==> src/rtl/att_serial_loader_pkg.sv <==
// Shared widths and FSM encoding for the serial attenuator loader.
package att_serial_loader_pkg;

    localparam int unsigned ATT_BITS = 7;
    localparam int unsigned ATT_WORD = 8;
    localparam int unsigned DIV_W    = 8;
    localparam int unsigned IDX_W    = 3;

    typedef enum logic [2:0] {
        IDLE,
        LOAD,
        SHIFT_LO,
        SHIFT_HI,
        LATCH,
        GAP
    } state_t;

endpackage

==> src/rtl/att_serial_loader_tick_div.sv <==
// Phase timer: counts CLK_DIV cycles while enabled and flags the last
// cycle of each phase (and the one before it, for registered lookahead).
module att_serial_loader_tick_div
    import att_serial_loader_pkg::*;
#(
    parameter int unsigned CLK_DIV = 4
)(
    input  logic clk,
    input  logic resetn,
    input  logic en,
    output logic tick_c,
    output logic pre_tick_c
);

    localparam logic [DIV_W-1:0] LAST = DIV_W'(CLK_DIV - 1);
    localparam logic [DIV_W-1:0] PRE  = DIV_W'(CLK_DIV - 2);

    logic [DIV_W-1:0] cnt;

    always_ff @(posedge clk) begin
        if (!resetn || !en) begin
            cnt <= '0;
        end else if (cnt == LAST) begin
            cnt <= '0;
        end else begin
            cnt <= cnt + DIV_W'(1);
        end
    end

    assign tick_c     = en && (cnt == LAST);
    assign pre_tick_c = en && (CLK_DIV > 1) && (cnt == PRE);

endmodule

==> src/rtl/att_serial_loader.sv <==
// Serial loader for the pre/post step attenuators: reloads a channel when its
// requested code differs from the last code shifted out, or on a force request.
module att_serial_loader #(
    parameter int unsigned CLK_DIV  = 4,
    parameter int unsigned ATT_BITS = att_serial_loader_pkg::ATT_BITS
)(
    input  logic                clk,
    input  logic                resetn,
    input  logic [ATT_BITS-1:0] pre_att,
    input  logic [ATT_BITS-1:0] post_att,
    input  logic                force_req,
    output logic                att_si,
    output logic                att_sclk,
    output logic                att_le_pre,
    output logic                att_le_post,
    output logic                busy,
    output logic                done
);

    import att_serial_loader_pkg::*;

    state_t              state;
    logic [ATT_WORD-1:0] word;
    logic [IDX_W-1:0]    bit_idx;
    logic [ATT_BITS-1:0] shadow_pre;
    logic [ATT_BITS-1:0] shadow_post;
    logic                frc_pre;
    logic                frc_post;
    logic                sel_post;

    logic pend_pre_c;
    logic pend_post_c;
    logic div_en_c;
    logic tick_c;
    logic pre_tick_c;

    assign pend_pre_c  = (pre_att  != shadow_pre)  || frc_pre  || force_req;
    assign pend_post_c = (post_att != shadow_post) || frc_post || force_req;
    assign div_en_c    = state inside {SHIFT_LO, SHIFT_HI, LATCH, GAP};

    att_serial_loader_tick_div #(
        .CLK_DIV(CLK_DIV)
    ) u_tick_div (
        .clk       (clk),
        .resetn    (resetn),
        .en        (div_en_c),
        .tick_c    (tick_c),
        .pre_tick_c(pre_tick_c)
    );

    // Sequencer; the word rotates so the bit on att_si is always word[0].
    always_ff @(posedge clk) begin
        if (!resetn) begin
            state       <= IDLE;
            word        <= '0;
            bit_idx     <= '0;
            shadow_pre  <= '0;
            shadow_post <= '0;
            frc_pre     <= 1'b1;
            frc_post    <= 1'b1;
            sel_post    <= 1'b0;
            att_si      <= 1'b0;
            att_sclk    <= 1'b0;
            att_le_pre  <= 1'b0;
            att_le_post <= 1'b0;
            busy        <= 1'b0;
            done        <= 1'b0;
        end else begin
            done <= 1'b0;
            if (force_req) begin
                frc_pre  <= 1'b1;
                frc_post <= 1'b1;
            end
            case (state)
                IDLE: begin
                    busy <= pend_pre_c || pend_post_c;
                    if (pend_pre_c) begin
                        state      <= LOAD;
                        sel_post   <= 1'b0;
                        word       <= ATT_WORD'(pre_att);
                        att_si     <= pre_att[0];
                        shadow_pre <= pre_att;
                        frc_pre    <= 1'b0;
                    end else if (pend_post_c) begin
                        state       <= LOAD;
                        sel_post    <= 1'b1;
                        word        <= ATT_WORD'(post_att);
                        att_si      <= post_att[0];
                        shadow_post <= post_att;
                        frc_post    <= 1'b0;
                    end
                end
                LOAD: begin
                    state    <= SHIFT_LO;
                    bit_idx  <= '0;
                    att_sclk <= 1'b0;
                end
                SHIFT_LO: begin
                    if (tick_c) begin
                        state    <= SHIFT_HI;
                        att_sclk <= 1'b1;
                    end
                end
                SHIFT_HI: begin
                    if (tick_c) begin
                        att_sclk <= 1'b0;
                        if (bit_idx == IDX_W'(ATT_WORD - 1)) begin
                            state       <= LATCH;
                            att_si      <= 1'b0;
                            att_le_pre  <= !sel_post;
                            att_le_post <= sel_post;
                            if (CLK_DIV == 1) begin
                                done <= 1'b1;
                            end
                        end else begin
                            state   <= SHIFT_LO;
                            word    <= {word[0], word[ATT_WORD-1:1]};
                            att_si  <= word[1];
                            bit_idx <= bit_idx + IDX_W'(1);
                        end
                    end
                end
                LATCH: begin
                    if (pre_tick_c) begin
                        done <= 1'b1;
                    end
                    if (tick_c) begin
                        state       <= GAP;
                        att_le_pre  <= 1'b0;
                        att_le_post <= 1'b0;
                    end
                end
                GAP: begin
                    if (tick_c) begin
                        state <= IDLE;
                        busy  <= pend_pre_c || pend_post_c;
                    end
                end
                default: begin
                    state <= IDLE;
                end
            endcase
        end
    end

endmodule

==> config.mk <==
export PLATFORM = asap7
export DESIGN_NAME = att_serial_loader
export DESIGN_NICKNAME = d
export VERILOG_FILES = /design/src/rtl/att_serial_loader_pkg.sv /design/src/rtl/att_serial_loader_tick_div.sv /design/src/rtl/att_serial_loader.sv
export SDC_FILE = /design/constraint.sdc
export NUM_CORES = 1
export LEC_CHECK = 0
export BUFFER_PORTS_ARGS = -buffer_cell BUFx2_ASAP7_75t_R
export CAP_MARGIN = 5
export CORE_ASPECT_RATIO = 1.5
export CORE_MARGIN = 1.5
export CORE_UTILIZATION = 46
export CORNER = BC
export DETAILED_ROUTE_END_ITERATION = 8
export PLACE_DENSITY_LB_ADDON = 0.05
export SETUP_SLACK_MARGIN = 50.0
export SLEW_MARGIN = 20
export SYNTH_ARGS = -nofsm -noshare
export SYNTH_HDL_FRONTEND = slang
export SYNTH_SLANG_ARGS = --single-unit
==> constraint.sdc <==
# times in ps, capacitances in fF
create_clock -name clk -period 511 [get_ports clk]
set_input_delay 51.1 -clock clk [delete_from_list [all_inputs] [get_ports clk]]
set_output_delay 51.1 -clock clk [all_outputs]
set_load 5 [all_outputs]
==> results of run 1 <==
## power breakdown
group,total [mW],internal (mW),switching [mW]
sequential,0.192,0.169,0.0231
combinational,0.136,0.0630,0.0731
clock,0.141,0.0917,0.0497
total,0.470,0.324,0.146
## routing by layer
metal  GRT usage  routed length [um]  vias up
M1             -                   -      948
M2         0.116                 243     1280
M3         0.114                 299       97
M4        0.0195                  42       18
M5        0.0214                  21        0
M6             0                   0        0
M7             0                   0        -
## flip-flops by register name (all words and copies together), names as in the netlist
register / count
att_si: 1
done: 1
shadow_post: 7
att_le_post: 1
att_le_pre: 1
sel_post: 1
u_tick_div.cnt: 8
busy: 1
att_sclk: 1
frc_post: 1
shadow_pre: 7
word: 8
frc_pre: 1
state: 3
bit_idx: 3
## area by class of cell
| type | count | area, um2 |
|---|---|---|
| repair buffers | 22 | 1.60 |
| multi-input cells | 183 | 19.9 |
| clock buffers | 8 | 1.68 |
| flip-flops and latches | 45 | 13.1 |
| inverters | 25 | 1.09 |
| well taps | 78 | 2.27 |
| fillers | 400 | 35.4 |
## worst max-delay path, cell delays in order, from the launching register on
cell and delay [ps]:
DFFHQNx1 71, INVx1 25, AND3x1 66, NAND2x1 18, AO21x1 38, NAND2x2 27, AO33x2 27
## worst max-delay path by stage
stage               cells after the start       to
global placement                        6   att_si
global route                            6   att_si
finish                                  6   att_si
detailed placement                      6   att_si
floorplan                               7  word[0]
CTS                                     6   att_si
## per-stage QoR
step	hold slack, ps	std cells
detailed placement	41.4	353
global route	25.0	361
global placement	40.5	353
floorplan	39.0	269
finish	28.3	361
CTS	26.2	361
## synth_stat cells, types with 3 or more instances
cell type	number
AND2x2	9
AND3x1	25
AND4x1	16
AND5x2	3
AO21x1	22
AOI21x1	3
BUFx2	9
BUFx3	5
DFFHQNx1	45
INVx1	25
NAND2x1	32
NOR2x1	4
OA211x2	25
OA21x2	4
OAI21x1	3
OR3x1	6
XOR2x1	11
XOR2x2	5
## kinds of logic after synthesis
family          after synthesis  synth area share
flops                        45             0.370
xor+xnor                     17            0.0813
compound gates               64             0.198
simple gates                102             0.281
buf+inv                      41            0.0698
==> reports/qor.txt, run 1 <==
drt drc -> 0
Pwr per Cell Area -> 11800 nW/um2
Clk pin slew, worst setup/hold paths -> 34 ps
Max Cap Violations -> 0
GRT overflow -> 0
Max clock buf depth -> 2
final hold vios -> 0
unrepaired setup endpoints after global routing -> false
Worst Hold Launch -> post_att[6]
via count -> 2343
Yosys reg bits -> 45
post-synth top area share -> 0.370
Synth Flop Type -> DFFHQNx1
Fin Setup TNS -> 0 ps
endpoints failing setup -> 0
Distinct cells, synth -> 32
Mean Syn Cell Area -> 0.132 um2
Ant. Diodes -> 0
sequential area share after synthesis -> 0.370
worst skew pair latency -> 43 ps
synth-to-layout area growth -> 11.7%
CP Class -> flip-flop to flip-flop
first-pass GRT wire length -> 1010 um
post-route cell area -> 39.7 um2
Reg2Reg Launch Point -> state[1]
Ports -> 23
# H-tree levels -> 2
Yosys Warn Count -> 1
Worst Hold Class -> input pin to flip-flop
Worst Path Max Fanout -> 20
CP startpoint kind -> flip-flop
final WL -> 607 um
Critical Path Source -> state[1]
Starting Density -> 0.473
cell area after synthesis -> 35.5 um2
post-route ant nets -> 0
Tmin final -> 286 ps
CTS Root Cell -> BUFx2
vias per cell -> 6.49
Pre-antenna DRT Iters -> 3
fin crit share -> 0.559
area leader, netlist -> DFFHQNx1
Final HPWL DP -> 431 um
Max VDD drop -> 2.26 mV
post-CTS setup buffer count -> 0
Die W -> 10.2 um
hold depth -> 2
Relative slew margins -> 0.611
Mapped Cells -> 269
commonest non-fill, non-tap cell in the layout -> DFFHQNx1
Starting DRT DRC Count -> 58
Area contributors post-synth -> DFFHQNx1, OA211x2, NAND2x1
Rows -> 39
largest net degree at the start of global routing -> 50
Pleak -> 24.4 nW
Post-synth ARST share -> 0
share of cells above drive strength 1 -> 0.304
TritonCTS clock tree -> built
Die Area -> 140 um2
crit end category -> flip-flop
status -> finished, final reports clean
measured slew at the worst slew-check pin -> 125 ps
CTS Hold Bufs -> 0
PortBufs -> 22
clock sink count -> 45
CTS resizes -> 0
Crit path required time -> 544 ps
flop-to-flop setup slack -> 225 ps
All-Layer GR Usage -> 0.0555
Tot Pwr -> 470 uW
TritonCTS Buffers -> 5
vias in the first global route -> 2193
net count after synthesis -> 286
placed standard-cell area -> 38.0 um2
final slew viol count -> 0
Peak Freq -> 3500 MHz
capturing point of the worst reg2reg path -> att_si
Final WS setup -> 225 ps
RePlAce Congestion -> 0.531
nets@finish -> 299
die height -> 13.8 um
post-place setup slack -> 229 ps
R2R depth -> 6
clock skew after layout -> 4.25 ps
Core Util, Final -> 0.528
Core Region -> 75.1 um2
commonest cells after routing, fill and taps aside -> DFFHQNx1, NAND2x1, BUFx2
Hold Path End -> shadow_post[6]
wire length per cell -> 1.68 um
CP Data Arrival Time -> 319 ps
(Power assumes the default switching activity.)
==> run 2, diff against run 1 <==
clock period = 265 ps   (was 511 ps; I/O delays follow)
==> run 2 against run 1 <==
Net effect: core utilization grew 1.1 points; clock-buffer cell count did not move; power increased by 97%; clock skew rose by 1.7 ps; combinational power is 110% higher; flip-flop and latch count unchanged.
==> reports/qor.txt, run 2 (synthesis results as in run 1) <==
Pleak -> 25.5 nW
die height -> 13.8 um
Final HPWL DP -> 441 um
Relative slew margins -> 0.613
Rows -> 39
unrepaired setup endpoints after global routing -> false
Non-Filler Instances -> 369
R2R depth -> 6
clock skew after layout -> 5.98 ps
wire length per cell -> 1.64 um
largest net degree at the start of global routing -> 50
Critical Path Source -> shadow_pre[2]
worst skew pair latency -> 44 ps
Peak Freq -> 4760 MHz
Pwr per Cell Area -> 22800 nW/um2
vias per cell -> 6.29
Tot Pwr -> 925 uW
clock sink count -> 45
Inst Count DP -> 356
first-pass GRT wire length -> 986 um
capturing point of the worst reg2reg path -> word[0]
Fin Setup TNS -> 0 ps
measured slew at the worst slew-check pin -> 124 ps
Ant. Diodes -> 0
Hold Path End -> shadow_post[6]
Max Cap Violations -> 0
post-place setup slack -> 44.0 ps
drt drc -> 0
Max VDD drop -> 4.50 mV
Worst Hold Class -> input pin to flip-flop
commonest cells after routing, fill and taps aside -> DFFHQNx1, NAND2x1, BUFx2
Final WS setup -> 54.8 ps
Tmin final -> 210 ps
Clk pin slew, worst setup/hold paths -> 36 ps
# H-tree levels -> 2
Max clock buf depth -> 2
via count -> 2320
synth-to-layout area growth -> 14.2%
Crit path required time -> 299 ps
Core Region -> 75.1 um2
endpoints failing setup -> 0
share of cells above drive strength 1 -> 0.337
Die Area -> 140 um2
fin crit share -> 0.793
Ports -> 23
crit end category -> flip-flop
All-Layer GR Usage -> 0.0538
flop-to-flop setup slack -> 55 ps
Starting Density -> 0.473
GRT overflow -> 0
CTS Root Cell -> BUFx2
final WL -> 606 um
hold depth -> 2
vias in the first global route -> 2227
CP Class -> flip-flop to flip-flop
TritonCTS clock tree -> built
largest registers -> u_tick_div.cnt: 8 flops, word: 8 flops
Worst Path Max Fanout -> 10
Starting DRT DRC Count -> 45
Pre-antenna DRT Iters -> 3
post-route ant nets -> 0
CTS Hold Bufs -> 0
final slew viol count -> 0
nets@finish -> 307
commonest non-fill, non-tap cell in the layout -> DFFHQNx1
Die W -> 10.2 um
Core Util, Final -> 0.540
CP Data Arrival Time -> 244 ps
final hold vios -> 0
Worst Hold Launch -> post_att[6]
Reg2Reg Launch Point -> shadow_pre[2]
status -> finished, final reports clean
TritonCTS Buffers -> 5
PortBufs -> 22
CP startpoint kind -> flip-flop
RePlAce Congestion -> 0.521
run 2: metal layers:
layer	global-route usage	vias to the layer above	wire [um]
M2	0.111	1268	247
M6	0	0	0
M7	0	-	0
M4	0.0193	15	31
M5	0.0185	0	17
M3	0.112	74	308
M1	-	963	-
run 2: worst max-delay path, stage by stage (launching register included):
cell and delay (ps):
DFFHQNx1 49, XOR2x1 21, AND5x2 42, AND2x4 19
AO21x2 26, AND4x1 26, AO31x2 18
run 2: area by class of cell:
| type | instances | area (um2) |
|---|---|---|
| Inverter | 25 | 1.09 |
| Multi-Input combinational cell | 183 | 20.0 |
| Fill cell | 409 | 34.5 |
| Sequential cell | 45 | 13.1 |
| Timing Repair Buffer | 30 | 2.36 |
| Clock buffer | 8 | 1.68 |
| Tap cell | 78 | 2.27 |
run 2: worst max-delay path by stage:
stage | slack (ps) | end | cells after the start
finish | 55 | word[0] | 6
CTS | 52 | word[0] | 6
floorplan | 59 | word[0] | 7
global route | 51 | word[0] | 6
global placement | 45 | att_si | 6
detailed placement | 44 | att_si | 6
run 2: report_power, final:
| part | internal, mW | switching [mW] | leakage, nW |
|---|---|---|---|
| clock network | 0.177 | 0.0945 | 1.59 |
| registers | 0.326 | 0.0361 | 7.27 |
| logic | 0.137 | 0.155 | 16.6 |
run 2: per-stage QoR:
step | hold slack [ps] | area [um2]
after floorplan | 37.6 | 35.5
after global placement | 40.6 | 38.2
after CTS | 3.32 | 40.2
after global routing | 1.69 | 40.5
final | 3.43 | 40.5
after detailed placement | 40.8 | 38.2
run 2: repair_timing:
| action | CTS | global route |
|---|---|---|
| gates resized for setup | 1 | 3 |
| setup buffers | 2 | 3 |
| setup endpoints to repair | 2 | 16 |
| pin swaps | 1 | 1 |
==> run 3, diff against run 2 <==
ABC_AREA = 1   (was not set)
clock period = 180 ps   (was 265 ps; I/O delays follow)
==> run 3 against run 2 <==
Net effect: the flow now finishes with violations (negative setup slack); final area grew 40%; highest routed layer unchanged; sequential share of layout area shrank 9.3 points; critical path depth increased by 4; via count increased by 31%; sequential power increased by 26%; largest cell class unchanged; core utilization is 11 points higher.
==> reports/qor.txt, run 3 <==
status -> finished with violations
failing checks -> negative setup slack
final WL -> 798 um
Max VDD drop -> 5.53 mV
synth-to-layout area growth -> 36.3%
# H-tree levels -> 2
Yosys Warn Count -> 1
R2R depth -> 10
Relative slew margins -> 0.732
PortBufs -> 22
via count -> 3043
Ports -> 23
final slew viol count -> 0
Gate power share -> 0.422
CTS Root Cell -> BUFx4
post-route cell area -> 56.8 um2
Die Area -> 158 um2
Synth Flop Type -> DFFHQNx1
unrepaired setup endpoints after global routing -> true
Final WS setup -> -5.50 ps
vias per cell -> 5.55
layout filler cell count -> 504
share of cells above drive strength 1 -> 0.474
Clk network pwr share -> 0.182
endpoints failing setup -> 21
Int Pwr -> 752 uW
Peak Freq -> 5390 MHz
placed standard-cell area -> 51.9 um2
net count after synthesis -> 368
flop-to-flop setup slack -> -5 ps
NetSw -> 396 uW
CP Data Arrival Time -> 221 ps
die height -> 14.7 um
wire length per cell -> 1.46 um
Seq pwr share -> 0.396
final hold vios -> 0
largest net degree at the start of global routing -> 30
commonest cells after routing, fill and taps aside -> BUFx3, NOR2x1, INVx1
sequential area share after synthesis -> 0.315
Tmin final -> 185 ps
nets@finish -> 481
crit end category -> flip-flop
drt drc -> 0
RePlAce Congestion -> 0.546
vias in the first global route -> 3036
Worst Hold Class -> input pin to flip-flop
Distinct cells, synth -> 28
Die W -> 10.8 um
Ant. Diodes -> 0
Fin Setup TNS -> -68.0 ps
commonest non-fill, non-tap cell in the layout -> BUFx3
Max clock buf depth -> 2
area leader, netlist -> DFFHQNx1
Pwr per Cell Area -> 20200 nW/um2
capturing point of the worst reg2reg path -> word[5]
first-pass GRT wire length -> 1300 um
Multi-input gate area -> 27.4 um2
Net Sw Frac -> 0.345
clock sink count -> 45
post-synth top area share -> 0.315
TritonCTS Buffers -> 5
worst skew pair latency -> 43 ps
Max Cap Violations -> 0
post-route ant nets -> 0
top-count cell post-synth -> NOR2x1
Post-synth ARST share -> 0
fin crit share -> 1.03
Area contributors post-synth -> DFFHQNx1, NOR2x1, NAND2x1
top post-synthesis cells by count -> NOR2x1, INVx1, NAND2x1
Tot Pwr -> 1.15 mW
Reg2Reg Launch Point -> shadow_pre[2]
Starting Density -> 0.476
register area -> 13.1 um2
hold depth -> 3
Worst Path Max Fanout -> 8
Final HPWL DP -> 610 um
CP startpoint kind -> flip-flop
clock skew after layout -> 3.12 ps
measured slew at the worst slew-check pin -> 85.7 ps
Clk pin slew, worst setup/hold paths -> 19 ps
Pleak -> 41.2 nW
CP Class -> flip-flop to flip-flop
TritonCTS clock tree -> built
Mean Syn Cell Area -> 0.119 um2
All-Layer GR Usage -> 0.0648
Starting DRT DRC Count -> 19
Hold Path End -> shadow_pre[0]
Core Region -> 87.6 um2
Worst Hold Launch -> pre_att[0]
Mapped Cells -> 351
largest registers -> u_tick_div.cnt: 8 flops, word: 8 flops
Pre-antenna DRT Iters -> 2
cell area after synthesis -> 41.7 um2
GRT overflow -> 0
Crit path required time -> 215 ps
Yosys reg bits -> 45
Rows -> 42
run 3: cell count changes after synthesis, sizes merged, moves of 8 or more:
cell,change
NOR2,+60
INV,+31
OAI21,+22
OA211,-19
NAND2,+18
AND4,-16
AOI21,+15
AND3,-13
AO21,-13
OA21,+9
BUF,-8
run 3: what timing repair did:
item / 4_1_cts / 5_1_grt
hold buffers: 0 / 0
setup buffers: 14 / 12
setup endpoints to repair: 47 / 49
gates cloned: 1 / 0
hold endpoints to repair: 0 / 0
gates resized for setup: 23 / 16
pin swaps: 36 / 25
run 3: cell families (layout without fill, tap and decap cells):
family                 after synthesis  in the layout  synth area share
XOR/XNOR                            21             21            0.0808
flip-flops                          45             45             0.315
buffers and inverters               64            176            0.0790
AO/OA/AOI/OAI                       76             76             0.206
AND/OR/NAND/NOR                    145            146             0.319
run 3: power by group through the flow:
stage          logic (mW)  clock network (mW)  registers, mW
3_5_place_dp        0.435                   0          0.470
6_report            0.485               0.209          0.455
2_1_floorplan       0.315                   0          0.470
5_1_grt             0.505               0.223          0.456
3_3_place_gp        0.434                   0          0.470
4_1_cts             0.468               0.214          0.455
run 3: metal layers:
metal / vias to the layer above / routed length, um / GRT usage
M7: - / 0 / 0
M3: 48 / 472 / 0.160
M5: 0 / 19 / 0.0178
M4: 17 / 18 / 0.0123
M6: 0 / 0 / 0
M2: 1657 / 287 / 0.117
M1: 1321 / - / -
run 3: worst max-delay path by stage:
stage / from / cells after the start / to / slack (ps)
2_1_floorplan: shadow_pre[1] / 9 / word[0] / -34
3_3_place_gp: shadow_pre[0] / 8 / shadow_pre[2] / -8
3_5_place_dp: shadow_pre[6] / 8 / shadow_pre[3] / -10
4_1_cts: shadow_pre[3] / 10 / word[5] / -4
5_1_grt: shadow_pre[3] / 9 / shadow_post[1] / -12
6_report: shadow_pre[2] / 10 / word[5] / -5
run 3: worst max-delay path, stage by stage, from the launching register on:
cell and delay, ps:
DFFHQNx1 43, XOR2x2 30, NAND2x2 9, NOR2x2 10
NAND2x2 12, INVx1 10, AOI21x1 10, OAI21x1 12
BUFx6f 18, NOR2x1 12, NOR2x1 9
run 3: per-stage QoR:
stage               cells   util  setup slack, ps  hold WS [ps]
finish                548  0.649            -5.50          1.64
global route          548  0.649            -12.0          2.58
CTS                   536  0.629            -4.12          2.23
detailed placement    514  0.593            -10.2          36.3
global placement      514  0.593            -8.27          36.2
floorplan             351      -            -34.5          23.1
run 3: layout make-up:
type / instances / share of cell area
tap: 84 / 0.0431
inverter: 56 / 0.0467
sequential: 45 / 0.231
timing repair buffer: 113 / 0.185
multi-input combinational: 243 / 0.482
clock buffer: 7 / 0.0123
